[src/rtl/ps2_pkg.sv]
// Shared scan-code constants, frame states and the key map for the PS/2 keyboard path.
package ps2_pkg;

  // Set-2 scan codes the game cares about
  localparam logic [7:0] SC_EXT   = 8'hE0;
  localparam logic [7:0] SC_BRK   = 8'hF0;
  localparam logic [7:0] SC_UP    = 8'h75;
  localparam logic [7:0] SC_DOWN  = 8'h72;
  localparam logic [7:0] SC_LEFT  = 8'h6B;
  localparam logic [7:0] SC_RIGHT = 8'h74;
  localparam logic [7:0] SC_ENTER = 8'h5A;
  localparam logic [7:0] SC_BOMB  = 8'h22;
  localparam logic [7:0] SC_SHOOT = 8'h1A;

  // Bit positions of each key inside the held-key vector
  localparam int K_UP     = 0;
  localparam int K_DOWN   = 1;
  localparam int K_LEFT   = 2;
  localparam int K_RIGHT  = 3;
  localparam int K_SHOOT  = 4;
  localparam int K_ENTER  = 5;
  localparam int K_BOMB   = 6;
  localparam int NUM_KEYS = 7;

  typedef enum logic [1:0] {IDLE, DATA, PARITY, STOP} frame_state_t;

  // One-hot mask of the key addressed by (ext, code); arrows only exist with the E0 prefix,
  // so the keypad codes without it fall through to zero.
  function automatic logic [NUM_KEYS-1:0] key_mask(input logic ext, input logic [7:0] code);
    key_mask = '0;
    if (ext) begin
      case (code)
        SC_UP:    key_mask[K_UP]    = 1'b1;
        SC_DOWN:  key_mask[K_DOWN]  = 1'b1;
        SC_LEFT:  key_mask[K_LEFT]  = 1'b1;
        SC_RIGHT: key_mask[K_RIGHT] = 1'b1;
        default:  key_mask = '0;
      endcase
    end else begin
      case (code)
        SC_SHOOT: key_mask[K_SHOOT] = 1'b1;
        SC_ENTER: key_mask[K_ENTER] = 1'b1;
        SC_BOMB:  key_mask[K_BOMB]  = 1'b1;
        default:  key_mask = '0;
      endcase
    end
  endfunction

endpackage

[src/rtl/ps2_keyboard_if.sv]
// Control and scan-code outputs from the keyboard decoder towards the game logic.
interface ps2_keyboard_if;
  logic       ctrl_up;
  logic       ctrl_down;
  logic       ctrl_left;
  logic       ctrl_right;
  logic       shooting;
  logic       enter;
  logic       bomb;
  logic [7:0] scan_code;
  logic       scan_valid;
  logic       frame_err;

  modport master (output ctrl_up, ctrl_down, ctrl_left, ctrl_right, shooting,
                         enter, bomb, scan_code, scan_valid, frame_err);
  modport slave  (input  ctrl_up, ctrl_down, ctrl_left, ctrl_right, shooting,
                         enter, bomb, scan_code, scan_valid, frame_err);
endinterface

[src/rtl/ps2_rx_frame.sv]
// PS/2 device-to-host byte receiver: synchronisers, clock glitch filter, 11-bit frame FSM
// with odd-parity check and a mid-frame inactivity timeout.
module ps2_rx_frame
  import ps2_pkg::*;
#(
  parameter int FILTER_LEN     = 8,
  parameter int TIMEOUT_CYCLES = 200000
) (
  input  logic       clk,
  input  logic       rstn,
  input  logic       ps2_clk,
  input  logic       ps2_data,
  output logic [7:0] rx_byte,
  output logic       rx_valid,
  output logic       rx_err
);

  localparam int             FW       = $clog2(FILTER_LEN) + 1;
  localparam logic [FW-1:0]  FILT_MAX = FW'(FILTER_LEN - 1);
  localparam logic [17:0]    TO_MAX   = 18'(TIMEOUT_CYCLES);

  logic          clk_meta, clk_sync, dat_meta, dat_sync;
  logic          filt_clk;
  logic [FW-1:0] filt_cnt;
  logic          strobe;
  frame_state_t  state_q, state_d;
  logic [7:0]    shift_q;
  logic [3:0]    bit_cnt;
  logic          parity_q;
  logic [17:0]   to_cnt;
  logic          byte_good, byte_bad;

  // Two-flop synchronisers; idle PS/2 lines are high so they reset to 1
  always_ff @(posedge clk or negedge rstn) begin
    if (!rstn) begin
      clk_meta <= 1'b1;
      clk_sync <= 1'b1;
      dat_meta <= 1'b1;
      dat_sync <= 1'b1;
    end else begin
      clk_meta <= ps2_clk;
      clk_sync <= clk_meta;
      dat_meta <= ps2_data;
      dat_sync <= dat_meta;
    end
  end

  // Filtered clock follows the synchronised clock only after FILTER_LEN differing samples in a row
  always_ff @(posedge clk or negedge rstn) begin
    if (!rstn) begin
      filt_clk <= 1'b1;
      filt_cnt <= '0;
    end else if (clk_sync == filt_clk) begin
      filt_cnt <= '0;
    end else if (filt_cnt == FILT_MAX) begin
      filt_clk <= clk_sync;
      filt_cnt <= '0;
    end else begin
      filt_cnt <= filt_cnt + 1'b1;
    end
  end

  assign strobe = filt_clk & ~clk_sync & (filt_cnt == FILT_MAX);

  // Frame state register
  always_ff @(posedge clk or negedge rstn) begin
    if (!rstn) state_q <= IDLE;
    else       state_q <= state_d;
  end

  // Next frame state plus good/bad byte decisions; timeout takes priority over any strobe
  always_comb begin
    state_d   = state_q;
    byte_good = 1'b0;
    byte_bad  = 1'b0;
    if (state_q != IDLE && to_cnt == TO_MAX) begin
      state_d  = IDLE;
      byte_bad = 1'b1;
    end else if (strobe) begin
      unique case (state_q)
        IDLE: begin
          if (dat_sync) byte_bad = 1'b1;
          else          state_d  = DATA;
        end
        DATA: begin
          if (bit_cnt == 4'd7) state_d = PARITY;
        end
        PARITY: state_d = STOP;
        STOP: begin
          state_d = IDLE;
          if (dat_sync && (^{shift_q, parity_q})) byte_good = 1'b1;
          else                                    byte_bad  = 1'b1;
        end
        default: state_d = IDLE;
      endcase
    end
  end

  // Shift register, bit counter, parity capture and saturating inactivity counter
  always_ff @(posedge clk or negedge rstn) begin
    if (!rstn) begin
      shift_q  <= '0;
      bit_cnt  <= '0;
      parity_q <= 1'b0;
      to_cnt   <= '0;
    end else begin
      if (strobe || state_q == IDLE) to_cnt <= '0;
      else if (to_cnt != TO_MAX)     to_cnt <= to_cnt + 18'd1;
      if (strobe) begin
        case (state_q)
          IDLE: bit_cnt <= '0;
          DATA: begin
            shift_q <= {dat_sync, shift_q[7:1]};
            bit_cnt <= bit_cnt + 4'd1;
          end
          PARITY:  parity_q <= dat_sync;
          default: parity_q <= parity_q;
        endcase
      end
    end
  end

  // Registered byte/valid/error results, one clk after the deciding strobe
  always_ff @(posedge clk or negedge rstn) begin
    if (!rstn) begin
      rx_byte  <= '0;
      rx_valid <= 1'b0;
      rx_err   <= 1'b0;
    end else begin
      rx_valid <= byte_good;
      rx_err   <= byte_bad;
      if (byte_good) rx_byte <= shift_q;
    end
  end

endmodule

[src/rtl/ps2_keyboard.sv]
// PS/2 keyboard front end: receives set-2 bytes and turns make/break codes into held
// control levels and fresh-press pulses for the game.
module ps2_keyboard
  import ps2_pkg::*;
#(
  parameter int FILTER_LEN     = 8,
  parameter int TIMEOUT_CYCLES = 200000
) (
  input  logic clk,
  input  logic rstn,
  input  logic ps2_clk,
  input  logic ps2_data,
  ps2_keyboard_if.master kb
);

  logic [7:0]          rx_byte;
  logic                rx_valid, rx_err;
  logic                ext_q, ext_d, brk_q, brk_d;
  logic [NUM_KEYS-1:0] held_q, held_d, hit;
  logic                enter_q, enter_d, bomb_q, bomb_d;

  ps2_rx_frame #(
    .FILTER_LEN    (FILTER_LEN),
    .TIMEOUT_CYCLES(TIMEOUT_CYCLES)
  ) u_rx (
    .clk     (clk),
    .rstn    (rstn),
    .ps2_clk (ps2_clk),
    .ps2_data(ps2_data),
    .rx_byte (rx_byte),
    .rx_valid(rx_valid),
    .rx_err  (rx_err)
  );

  // Decode one byte: prefixes set flags, other codes update the held map and clear the flags
  always_comb begin
    ext_d   = ext_q;
    brk_d   = brk_q;
    held_d  = held_q;
    enter_d = 1'b0;
    bomb_d  = 1'b0;
    hit     = '0;
    if (rx_err) begin
      ext_d = 1'b0;
      brk_d = 1'b0;
    end else if (rx_valid) begin
      if (rx_byte == SC_EXT) begin
        ext_d = 1'b1;
      end else if (rx_byte == SC_BRK) begin
        brk_d = 1'b1;
      end else begin
        hit = key_mask(ext_q, rx_byte);
        if (brk_q) begin
          held_d = held_q & ~hit;
        end else begin
          held_d  = held_q | hit;
          enter_d = hit[K_ENTER] & ~held_q[K_ENTER];
          bomb_d  = hit[K_BOMB] & ~held_q[K_BOMB];
        end
        ext_d = 1'b0;
        brk_d = 1'b0;
      end
    end
  end

  // Decoder flags, held keys and press pulses
  always_ff @(posedge clk or negedge rstn) begin
    if (!rstn) begin
      ext_q   <= 1'b0;
      brk_q   <= 1'b0;
      held_q  <= '0;
      enter_q <= 1'b0;
      bomb_q  <= 1'b0;
    end else begin
      ext_q   <= ext_d;
      brk_q   <= brk_d;
      held_q  <= held_d;
      enter_q <= enter_d;
      bomb_q  <= bomb_d;
    end
  end

  assign kb.ctrl_up    = held_q[K_UP];
  assign kb.ctrl_down  = held_q[K_DOWN];
  assign kb.ctrl_left  = held_q[K_LEFT];
  assign kb.ctrl_right = held_q[K_RIGHT];
  assign kb.shooting   = held_q[K_SHOOT];
  assign kb.enter      = enter_q;
  assign kb.bomb       = bomb_q;
  assign kb.scan_code  = rx_byte;
  assign kb.scan_valid = rx_valid;
  assign kb.frame_err  = rx_err;

endmodule

[src/flat_wrapper.sv]
// flat-port wrapper written by rule: the top's interface ports become plain ports
module ps2_keyboard_flat import ps2_pkg::*;
#(
  parameter int FILTER_LEN     = 8,
  parameter int TIMEOUT_CYCLES = 200000
)
  (clk, rstn, ps2_clk, ps2_data, kb_ctrl_up, kb_ctrl_down, kb_ctrl_left, kb_ctrl_right, kb_shooting, kb_enter, kb_bomb, kb_scan_code, kb_scan_valid, kb_frame_err);
  ps2_keyboard_if kb_i ();
  input  logic clk;
  input  logic rstn;
  input  logic ps2_clk;
  input  logic ps2_data;
  output wire logic [$bits(kb_i.ctrl_up)-1:0] kb_ctrl_up;
  output wire logic [$bits(kb_i.ctrl_down)-1:0] kb_ctrl_down;
  output wire logic [$bits(kb_i.ctrl_left)-1:0] kb_ctrl_left;
  output wire logic [$bits(kb_i.ctrl_right)-1:0] kb_ctrl_right;
  output wire logic [$bits(kb_i.shooting)-1:0] kb_shooting;
  output wire logic [$bits(kb_i.enter)-1:0] kb_enter;
  output wire logic [$bits(kb_i.bomb)-1:0] kb_bomb;
  output wire logic [$bits(kb_i.scan_code)-1:0] kb_scan_code;
  output wire logic [$bits(kb_i.scan_valid)-1:0] kb_scan_valid;
  output wire logic [$bits(kb_i.frame_err)-1:0] kb_frame_err;
  assign kb_ctrl_up = kb_i.ctrl_up;
  assign kb_ctrl_down = kb_i.ctrl_down;
  assign kb_ctrl_left = kb_i.ctrl_left;
  assign kb_ctrl_right = kb_i.ctrl_right;
  assign kb_shooting = kb_i.shooting;
  assign kb_enter = kb_i.enter;
  assign kb_bomb = kb_i.bomb;
  assign kb_scan_code = kb_i.scan_code;
  assign kb_scan_valid = kb_i.scan_valid;
  assign kb_frame_err = kb_i.frame_err;
  ps2_keyboard #(.FILTER_LEN(FILTER_LEN), .TIMEOUT_CYCLES(TIMEOUT_CYCLES)) u_core (.clk(clk), .rstn(rstn), .ps2_clk(ps2_clk), .ps2_data(ps2_data), .kb(kb_i));
endmodule
[config.mk]
export PLATFORM = asap7
export DESIGN_NAME = ps2_keyboard_flat
export DESIGN_NICKNAME = d
export VERILOG_FILES = /design/src/rtl/ps2_pkg.sv /design/src/rtl/ps2_keyboard_if.sv /design/src/rtl/ps2_rx_frame.sv /design/src/rtl/ps2_keyboard.sv /design/src/flat_wrapper.sv
export SDC_FILE = /design/constraint.sdc
export NUM_CORES = 1
export LEC_CHECK = 0
export ABC_AREA = 1
export BUFFER_PORTS_ARGS = -buffer_cell BUFx2_ASAP7_75t_R
export CORE_ASPECT_RATIO = 0.9
export CORE_MARGIN = 1
export CORE_UTILIZATION = 60
export CORNER = BC
export CTS_CLUSTER_SIZE = 20
export DETAILED_ROUTE_END_ITERATION = 10
export MAX_ROUTING_LAYER = M5
export PLACE_DENSITY = 0.86
export SETUP_SLACK_MARGIN = 50.0
export SYNTH_ARGS = -nofsm -noshare
export SYNTH_HDL_FRONTEND = slang
export SYNTH_HIERARCHICAL = 1
export SYNTH_MINIMUM_KEEP_SIZE = 0
export SYNTH_SLANG_ARGS = --single-unit
[constraint.sdc]
# times in ps, capacitances in fF
create_clock -name clk -period 230 [get_ports clk]
set_input_delay 11.5 -clock clk [delete_from_list [all_inputs] [get_ports clk]]
set_output_delay 11.5 -clock clk [all_outputs]
set_load 1 [all_outputs]
=== Yosys cells after proc, flatten, opt, wreduce, memory -nomap -nowiden ===
Cells that the tools add are included.

* Flip-flop bits (word level): 63
* Input port bits: 4
* Output and inout port bits: 17
* Logic and storage cells: 125

* Add/subtract/negate cells: 3
* Equal/unequal tests: 21
* Multiplexer cells: 50
* Bitwise logic cells: 14
* Reductions and logical operators: 18

{| class="wikitable"
|+ Operator list
! operator !! number
|-
| $mux W7 || 6
|-
| $eq A8 B7 Y1 const B || 5
|-
| $mux W18 || 2
|-
| $mux W1 || 33
|-
| $add A18 B1 Y18 const B || 1
|-
| $eq A18 B18 Y1 const B || 1
|-
| $ne A18 B18 Y1 const B || 1
|-
| $eq A8 B8 Y1 const B || 2
|-
| $reduce_and A2 Y1 || 6
|-
| $reduce_bool A2 Y1 || 5
|-
| $reduce_xor A9 Y1 || 1
|-
| $add A4 B1 Y4 const B || 2
|-
| $eq A4 B3 Y1 const B || 2
|-
| $eq A8 B5 Y1 const B || 1
|-
| $eq A8 B6 Y1 const B || 1
|-
| $mux W2 || 4
|-
| $mux W4 || 2
|-
| $pmux W2 S4 || 1
|-
| $pmux W4 S2 || 1
|-
| $and A7 B7 Y7 || 1
|-
| $not A1 Y1 || 7
|-
| $not A7 Y7 || 1
|-
| $or A7 B7 Y7 || 1
|-
| $ne A3 B3 Y1 const B || 2
|-
| other kinds (12) || 17
|}

=== Depth between registers and ports, before layout ===
Gate-level depths: netlist of run 1.

* Word-level depth: 13
* Depth in mapped cells: 10
* Gate-level depth less buffers: 9

=== Modules after synthesis ===
The synthesis of run 1 kept the hierarchy.

{| class="wikitable"
|+ Modules (own cells, without submodules)
! module !! times used !! cells an instance !! area each (um^2) !! seq. area each (um^2)
|-
| ps2_rx_frame || 1 || 268 || 39.847 || 19.712
|-
| ps2_keyboard || 1 || 114 || 14.055 || 4.170
|}

=== Worst setup path after synthesis of run 1 ===
Ideal clock, no wire load.

* Kind: flip-flop to flip-flop
* From: register u_core.u_rx.shift_q[5]
* To: register u_core.u_rx.rx_byte[3]
* Library setup time: 15.5 ps
* Data arrival time: 188.8 ps
* Required time: 214.5 ps
* Path slack: 25.7 ps
* Cell stages (with the launch flop): 10
* Buffers on the path: 0
* Period minus slack after synthesis: 204.3 ps
* Path through: DFFASRHQNx1 -> XNOR2x1 -> NOR2x1 -> OAI21x1 -> NAND2x1 -> AOI21x1 -> NAND2x2 -> NOR2x2 -> INVx6 -> OAI21x1

* Cells in the longest elaborated chain, start to end: 6

{| class="wikitable"
|+ RTL lines
! element !! RTL line !! text
|-
| start: declaration || ps2_rx_frame.sv:27 || <nowiki>logic [7:0] shift_q;</nowiki>
|-
| start signal: assignment || ps2_rx_frame.sv:113 || <nowiki>shift_q <= {dat_sync, shift_q[7:1]};</nowiki>
|-
| $reduce_xor A9 Y1 || ps2_rx_frame.sv:91 || <nowiki>if (dat_sync && (^{shift_q, parity_q})) byte_good = 1'b1;</nowiki>
|-
| $logic_and A1 B1 Y1 || ps2_rx_frame.sv:91 ||
|-
| $mux W1 || ps2_rx_frame.sv:91 ||
|-
| $mux W1 || ps2_rx_frame.sv:80 || <nowiki>unique case (state_q)</nowiki>
|-
| $mux W1 || ps2_rx_frame.sv:79 || <nowiki>end else if (strobe) begin</nowiki>
|-
| $mux W1 || ps2_rx_frame.sv:76 || <nowiki>if (state_q != IDLE && to_cnt == TO_MAX) begin</nowiki>
|-
| net u_core.u_rx.byte_good || ps2_rx_frame.sv:31 || <nowiki>logic byte_good, byte_bad;</nowiki>
|-
| end signal: assignment || ps2_rx_frame.sv:132 || <nowiki>if (byte_good) rx_byte <= shift_q;</nowiki>
|-
| end: declaration || ps2_rx_frame.sv:13 || <nowiki>output logic [7:0] rx_byte,</nowiki>
|}

The timed path passes the listed nets, and every way through them passes these cells.
A chain may end at the register's enable or synchronous reset.

=== Final worst setup path of run 1 ===
* From: register u_core.u_rx.shift_q[0]
* To: register u_core.u_rx.rx_err

* Cells in the longest elaborated chain, start to end: 6

{| class="wikitable"
|+ RTL lines
! element !! RTL line !! text
|-
| $reduce_xor A9 Y1 || ps2_rx_frame.sv:91 ||
|-
| $logic_and A1 B1 Y1 || ps2_rx_frame.sv:91 ||
|-
| $mux W1 || ps2_rx_frame.sv:91 ||
|-
| $pmux W1 S2 || ps2_rx_frame.sv:80 ||
|-
| $mux W1 || ps2_rx_frame.sv:79 ||
|-
| $mux W1 || ps2_rx_frame.sv:76 ||
|-
| net u_core.u_rx.byte_bad || ps2_rx_frame.sv:31 ||
|-
| end signal: assignment || ps2_rx_frame.sv:131 || <nowiki>rx_err <= byte_bad;</nowiki>
|-
| end: declaration || ps2_rx_frame.sv:15 || <nowiki>output logic rx_err</nowiki>
|}

The timed path passes the listed nets, and every way through them passes these cells.

==> results of run 1 <==
[flip-flops by register name, indices dropped and copies added, names as in the netlist, 2 cells and up]
name and count:
u_core/u_rx/rx_byte 8, u_core/u_rx/shift_q 8, u_core/u_rx/state_q 2, u_core/u_rx/filt_cnt 4, u_core/u_rx/to_cnt 18, u_core/u_rx/bit_cnt 4, u_core/held_q 7
[worst max-delay path, cell delays in order, from the launching register on]
cell	delay (ps)
DFFASRHQNx1	57
XOR2x2	32
INVx1	12
OAI21x1	14
NAND2x1	14
AOI21x1	12
NAND2x2	14
BUFx3	16
AOI21x1	8
OAI21x1	10
[final timing paths]
path / from / end / slack [ps] / cells past startpoint
worst max register to register: u_core/u_rx/shift_q[0] / u_core/u_rx/rx_err / 27 / 9
worst max-delay path: u_core/u_rx/shift_q[0] / u_core/u_rx/rx_err / 27 / 9
max in group asynchronous: rstn / u_core/u_rx/filt_cnt[3] / 159 / 5
worst min-delay path: rstn / u_core/u_rx/shift_q[1] / 8 / 4
worst min register to register: u_core/u_rx/dat_meta / u_core/u_rx/dat_sync / 32 / 1
min in group clk: ps2_data / u_core/u_rx/dat_meta / 10 / 5
[synth_stat cells]
cell         instances
AND2x2               8
AND2x4               1
AND3x1              20
AND4x1               1
AO21x1              16
AO22x1               3
AOI211x1             1
AOI21x1              8
BUFx2                4
BUFx3                1
BUFx4                1
BUFx6f               2
DFFASRHQNx1         63
INVx1               70
INVx2                5
INVx6                1
NAND2x1             38
NAND2x2              6
NAND3x1             10
NAND3x2              3
NOR2x1              40
NOR2x2               9
NOR3x1               5
OA21x2               7
OAI21x1             33
OR2x2                3
OR3x1                1
OR4x1                5
OR4x2                1
OR5x1                1
TIEHIx1              2
XNOR2x1              2
XNOR2x2              1
XOR2x1               2
XOR2x2               8
[cell families (layout without fill, tap and decap cells)]
kind of cell / count (synthesis) / after routing / share of synthesized area [%]
and+or+nand+nor: 152 / 152 / 29.8
buffers and inverters: 84 / 172 / 7.87
xor gates and xnor gates: 13 / 13 / 3.98
AOI/OAI and AO/OA: 68 / 68 / 13.8
DFF: 63 / 63 / 44.3
other: 2 / 63 / 0.162
[power breakdown]
part	total, mW	internal (mW)	leakage (nW)	switching, mW
combinational	0.0871	0.0376	30.6	0.0495
clock	0.321	0.158	1.35	0.163
sequential	0.264	0.252	6.36	0.0123
total	0.672	0.447	38.3	0.225
[repair_timing]
item	in CTS	in global routing
gates resized for setup	28	20
endpoints found under the setup margin	49	52
cloned	3	1
setup buffers	24	13
pin swaps	27	15
endpoints found under the hold margin	29	0
hold buffers	12	0
[per-layer routing]
| layer | up-vias | track usage [%] | share of wire, % |
|---|---|---|---|
| M1 | 1406 | - | - |
| M2 | 2011 | 19.8 | 36 |
| M3 | 196 | 18.2 | 54 |
| M4 | 24 | 1.96 | 7.4 |
| M5 | 0 | 2.19 | 2.0 |
| M6 | 0 | - | 0 |
| M7 | - | - | 0 |
[layout make-up]
cell class                 count  area, um2
clock buffer                  13       1.47
clock inverter                 3      0.262
fill                         360       20.7
inverter                      76       3.72
multi-input combinational    233       26.8
sequential                    63       23.9
tap                           66       1.92
tie                           63       2.76
timing repair buffer          80       6.98
[per-stage QoR]
step                total power [mW]  util [%]
floorplan                      0.326         -
global placement               0.339      67.8
detailed placement             0.340      67.8
CTS                            0.668      74.3
global route                   0.689      76.6
finish                         0.672      76.6
==> flow_summary.json, run 1 <==
{
  "outcome": "finished, final reports clean",
  "num_io_pins": 21,
  "vias": 3637,
  "cts_made_buffers": 9,
  "syn_to_final_growth_pct": 25.8,
  "grt_pass1_vias": 3360,
  "gp_congestion": 0.547,
  "whs_ps": 7.58,
  "fin_setup_tns_ps": 0,
  "syn_area_per_cell_um2": 0.141,
  "worst_setup_path_start_kind": "flop",
  "syn_inst": 382,
  "grt_max_degree": 19,
  "ant_nets": 0,
  "synth_top_cell_area_share_pct": 44.3,
  "vias_per_cell": 6.09,
  "p_per_area_nw_per_um2": 9920,
  "ir_drop_v": 0.00516,
  "post-place-ws_ps": 12.0,
  "clock_skew_ps": 4.22,
  "wl_per_cell_um": 1.56,
  "final_cell_mix": "DFFASRHQNx1 (63), TIEHIx1 (63), INVx1 (57)",
  "yosysTopAreaCell": "DFFASRHQNx1",
  "grt-ovfl-total": 0,
  "synth_seq_cells": 63,
  "drt_wl_total_um": 933,
  "clock_latency_ps": 46,
  "drcViolationCount": 0,
  "io_buffers": 20,
  "grt_usage_pct": 11.3,
  "drt-initial-drc-count": 78,
  "ys_seq_area_share_pct": 44.3,
  "worst_slack_ps": 26.9,
  "critPathRequiredTime_ps": 262,
  "rsz0062_at_grt": "true",
  "drt_first_pass_iters": 4,
  "clock_path_buffers": 2,
  "hold_viol": 0,
  "fmax_mhz": 4920,
  "wl_m2_um": 337,
  "cp.arrival_ps": 235,
  "clkSinkCount": 63,
  "cts_root_buffer": "BUFx2",
  "synthDistinctLibCells": 35,
  "setup_viol": 0,
  "place_hpwl_um": 600,
  "fin_area_um2": 67.8,
  "rows": 33,
  "die_w_um": 12.0,
  "drive_gt1_share_pct": 33.9,
  "hold_path_class": "input pin to async pin",
  "cp_max_fo": 3,
  "drv_cap": 0,
  "finalMaxSlewViolations": 0,
  "synth.cell_area_um2": 53.9,
  "routed-wl-m3_um": 506,
  "wl_m4_um": 69,
  "fp.dieH_um": 11.0,
  "fin_crit_sh_pct": 88.3,
  "core_area_um2": 88.5,
  "placed_cells": 528,
  "initial_core_util_pct": 60.9,
  "final_nets": 530,
  "dieArea_um2": 132,
  "path_clk_slew_ps": 25,
  "placed_area_um2": 60.0,
  "cp-end-kind": "flop",
  "relSlewSlack_pct": 69.2,
  "crit_type": "flop to flop",
  "antenna_cells": 0,
  "h-tree-depth": 3,
  "grt_pass1_wl_um": 1520,
  "tightest_slew_ps": 98.6,
  "p_leak_nw": 38.3,
  "yosysWarnings": 34,
  "min_period_ps": 203,
  "synth_area_leaders": "DFFASRHQNx1 (44%), OAI21x1 (7.1%), NOR2x1 (6.5%), NAND2x1 (6.2%), INVx1 (5.7%)",
  "layout.cells.non_filler": 597,
  "cts_tree": "done"
}
Note: power is estimated with default switching activity, not from simulation.
==> run 2, diff against run 1 <==
- SYNTH_HIERARCHICAL: 1 -> default
- SYNTH_MINIMUM_KEEP_SIZE: 0 -> default
==> run 2 against run 1 <==
Compared with the run above: final cell count is 3.7% higher; sequential power barely moved; synthesized cell count is 1.6% higher; final area increased by 0.73%; sequential share of layout area decreased by 0.26 points; utilization is 3.0 points higher; via count rose by 6.5%; clock power is 13% lower; count of clock-buffer cells in the layout unchanged; critical path type unchanged; critical endpoint is now u_core.u_rx.rx_byte[3]; highest routed layer unchanged.
==> flow_summary.json, run 2 <==
{
  "largest-register": "u_core.u_rx.to_cnt",
  "vias_per_cell": 6.26,
  "finalPower_mw": 0.638,
  "busiest_layer": "M2",
  "cts_made_buffers": 9,
  "hold_viol": 0,
  "rsz0062_at_grt": "true",
  "grt-ovfl-total": 0,
  "clkSinkCount": 63,
  "final_cell_mix": "DFFASRHQNx1 (63), TIEHIx1 (63), INVx1 (57)",
  "syn_area_per_cell_um2": 0.139,
  "antenna_cells": 0,
  "p_comb_share_pct": 15.0,
  "fp.dieH_um": 11.0,
  "hold_path_class": "input pin to async pin",
  "relSlewSlack_pct": 78.2,
  "m2_usage_pct": 21.2,
  "num_io_pins": 21,
  "synth.most_common_cell": "DFFASRHQNx1",
  "final_nets": 555,
  "drt_wl_total_um": 1010,
  "fin_util_pct": 79.5,
  "gp_congestion": 0.579,
  "ys.flop_type": "DFFASRHQNx1",
  "finalMaxSlewViolations": 0,
  "clock_path_buffers": 2,
  "wl_per_cell_um": 1.62,
  "grtUsagem3_pct": 20.2,
  "grt_max_degree": 24,
  "top_regs": "u_core.u_rx.to_cnt x18, u_core.u_rx.rx_byte x8, u_core.u_rx.shift_q x8",
  "whs_ps": 5.28,
  "fin_crit_sh_pct": 87.9,
  "yosysTopAreaCell": "DFFASRHQNx1",
  "setup_viol": 0,
  "worst_slack_ps": 27.9,
  "place_hpwl_um": 683,
  "synth_seq_cells": 63,
  "synthDistinctLibCells": 32,
  "grt_usage_pct": 12.3,
  "post-place-ws_ps": 24.3,
  "grt_pass1_vias": 3669,
  "p_clk_share_pct": 43.7,
  "ant_nets": 0,
  "syn_to_final_growth_pct": 26.9,
  "synth_top_cell_area_share_pct": 44.4,
  "cts_tree": "done",
  "yosysWarnings": 1,
  "switching_power_mw": 0.216,
  "p_per_area_nw_per_um2": 9350,
  "initial_core_util_pct": 62.7,
  "synth_area_leaders": "DFFASRHQNx1 (44%), NAND2x1 (7.6%), AND3x1 (5.2%), NOR2x1 (5.0%), INVx1 (5.0%)",
  "critPathRequiredTime_ps": 263,
  "tightest_slew_ps": 69.7,
  "cts_root_buffer": "BUFx2",
  "largest_reg_flops": 18,
  "gr-usage-m4_pct": 2.79,
  "core_area_um2": 85.8,
  "rows": 32,
  "path_clk_slew_ps": 24,
  "clock_skew_ps": 3.96,
  "outcome": "finished, final reports clean",
  "ir_drop_v": 0.00406,
  "ys_async_sr_fraction_pct": 100,
  "crit_type": "flop to flop",
  "fin_setup_tns_ps": 0,
  "ys_seq_area_share_pct": 44.4,
  "cp_max_fo": 4,
  "worst_setup_path_start_kind": "flop",
  "cp.arrival_ps": 235,
  "drv_cap": 0,
  "fmax_mhz": 4950,
  "min_period_ps": 202,
  "clock_latency_ps": 46,
  "dieArea_um2": 132,
  "grt_pass1_wl_um": 1660,
  "drt-initial-drc-count": 60,
  "die_w_um": 12.0,
  "drcViolationCount": 0,
  "drive_gt1_share_pct": 32.4,
  "io_buffers": 20,
  "seqPwrFrac_pct": 41.4,
  "p_int_mw": 0.422,
  "vias": 3872,
  "synth.cell_area_um2": 53.8,
  "syn_inst": 388,
  "p_sw_share_pct": 33.8,
  "p_leak_nw": 38.9,
  "h-tree-depth": 3,
  "drt_first_pass_iters": 3,
  "cp-end-kind": "flop",
  "yosys-top-cells-count": "DFFASRHQNx1 (63), INVx1 (61), NAND2x1 (47), AND3x1 (32), NOR2x1 (31)"
}
run 2: changes by cell type in the layout (fill, tap and decap cells not counted), sizes merged, moves of 9 or more:
cell,delta
AND3,+12
AND4,+9
OAI21,-19
BUF,+13
NOR2,-11
AO21,+11
run 2: power groups by stage:
stage | logic [mW] | clock network, mW | registers [mW]
4_1_cts | 0.0892 | 0.282 | 0.264
3_5_place_dp | 0.0697 | 0 | 0.273
3_3_place_gp | 0.0685 | 0 | 0.273
2_1_floorplan | 0.0552 | 0 | 0.272
5_1_grt | 0.100 | 0.293 | 0.265
6_report | 0.0954 | 0.279 | 0.264
run 2: kinds of logic after synthesis:
logic type	after synthesis	share of synthesized area [%]
AO/OA/AOI/OAI	63	11.9
XOR/XNOR	14	4.23
buffers and inverters	76	6.96
flip-flops	63	44.4
other	1	0.0813
AND/OR/NAND/NOR	171	32.4
run 2: area by class of cell:
type | count | area [um2]
clock buffers | 13 | 1.31
clock inverters | 2 | 0.160
fillers | 363 | 17.6
inverters | 71 | 3.37
multi-input cells | 250 | 26.8
flip-flops and latches | 63 | 23.9
well taps | 64 | 1.87
tie cells | 63 | 2.76
repair buffers | 93 | 8.09
run 2: path summary, 6_finish.rpt:
check                      cells after the start                endpoint  slack (ps)              startpoint
hold reg to reg                                1    u_core.u_rx.dat_sync          31    u_core.u_rx.dat_meta
hold / removal                                 4        u_core.held_q[0]           5                    rstn
setup reg to reg                               7  u_core.u_rx.rx_byte[3]          28  u_core.u_rx.shift_q[5]
setup / recovery                               7  u_core.u_rx.rx_byte[3]          28  u_core.u_rx.shift_q[5]
min in group clk                               5    u_core.u_rx.clk_meta          11                 ps2_clk
max in group asynchronous                      4    u_core.u_rx.clk_meta         177                    rstn
run 2: what timing repair did:
action | CTS | global route
setup buffers | 41 | 11
setup endpoints to repair | 44 | 44
hold buffers | 11 | 0
pin swaps | 32 | 27
hold endpoints to repair | 20 | 0
cloned | 2 | 0
gates resized for setup | 8 | 7
run 2: per-layer routing:
metal	routed length (um)	vias up
M1	-	1505
M2	349	2095
M3	542	256
M4	98	16
M5	14	0
M6	0	0
M7	0	-
run 2: critical path: stages (launching register included):
cell         delay, ps
DFFASRHQNx1         51
XOR2x2              33
XOR2x1              21
XOR2x1              22
AOI21x1             14
NAND2x1             26
OAI21x1             11
NAND2x1              9
run 2: stage by stage:
stage / area (um2) / instances
floorplan: 56.8 / 450
global placement: 60.6 / 539
detailed placement: 60.6 / 539
CTS: 67.0 / 608
global route: 68.3 / 619
finish: 68.3 / 619
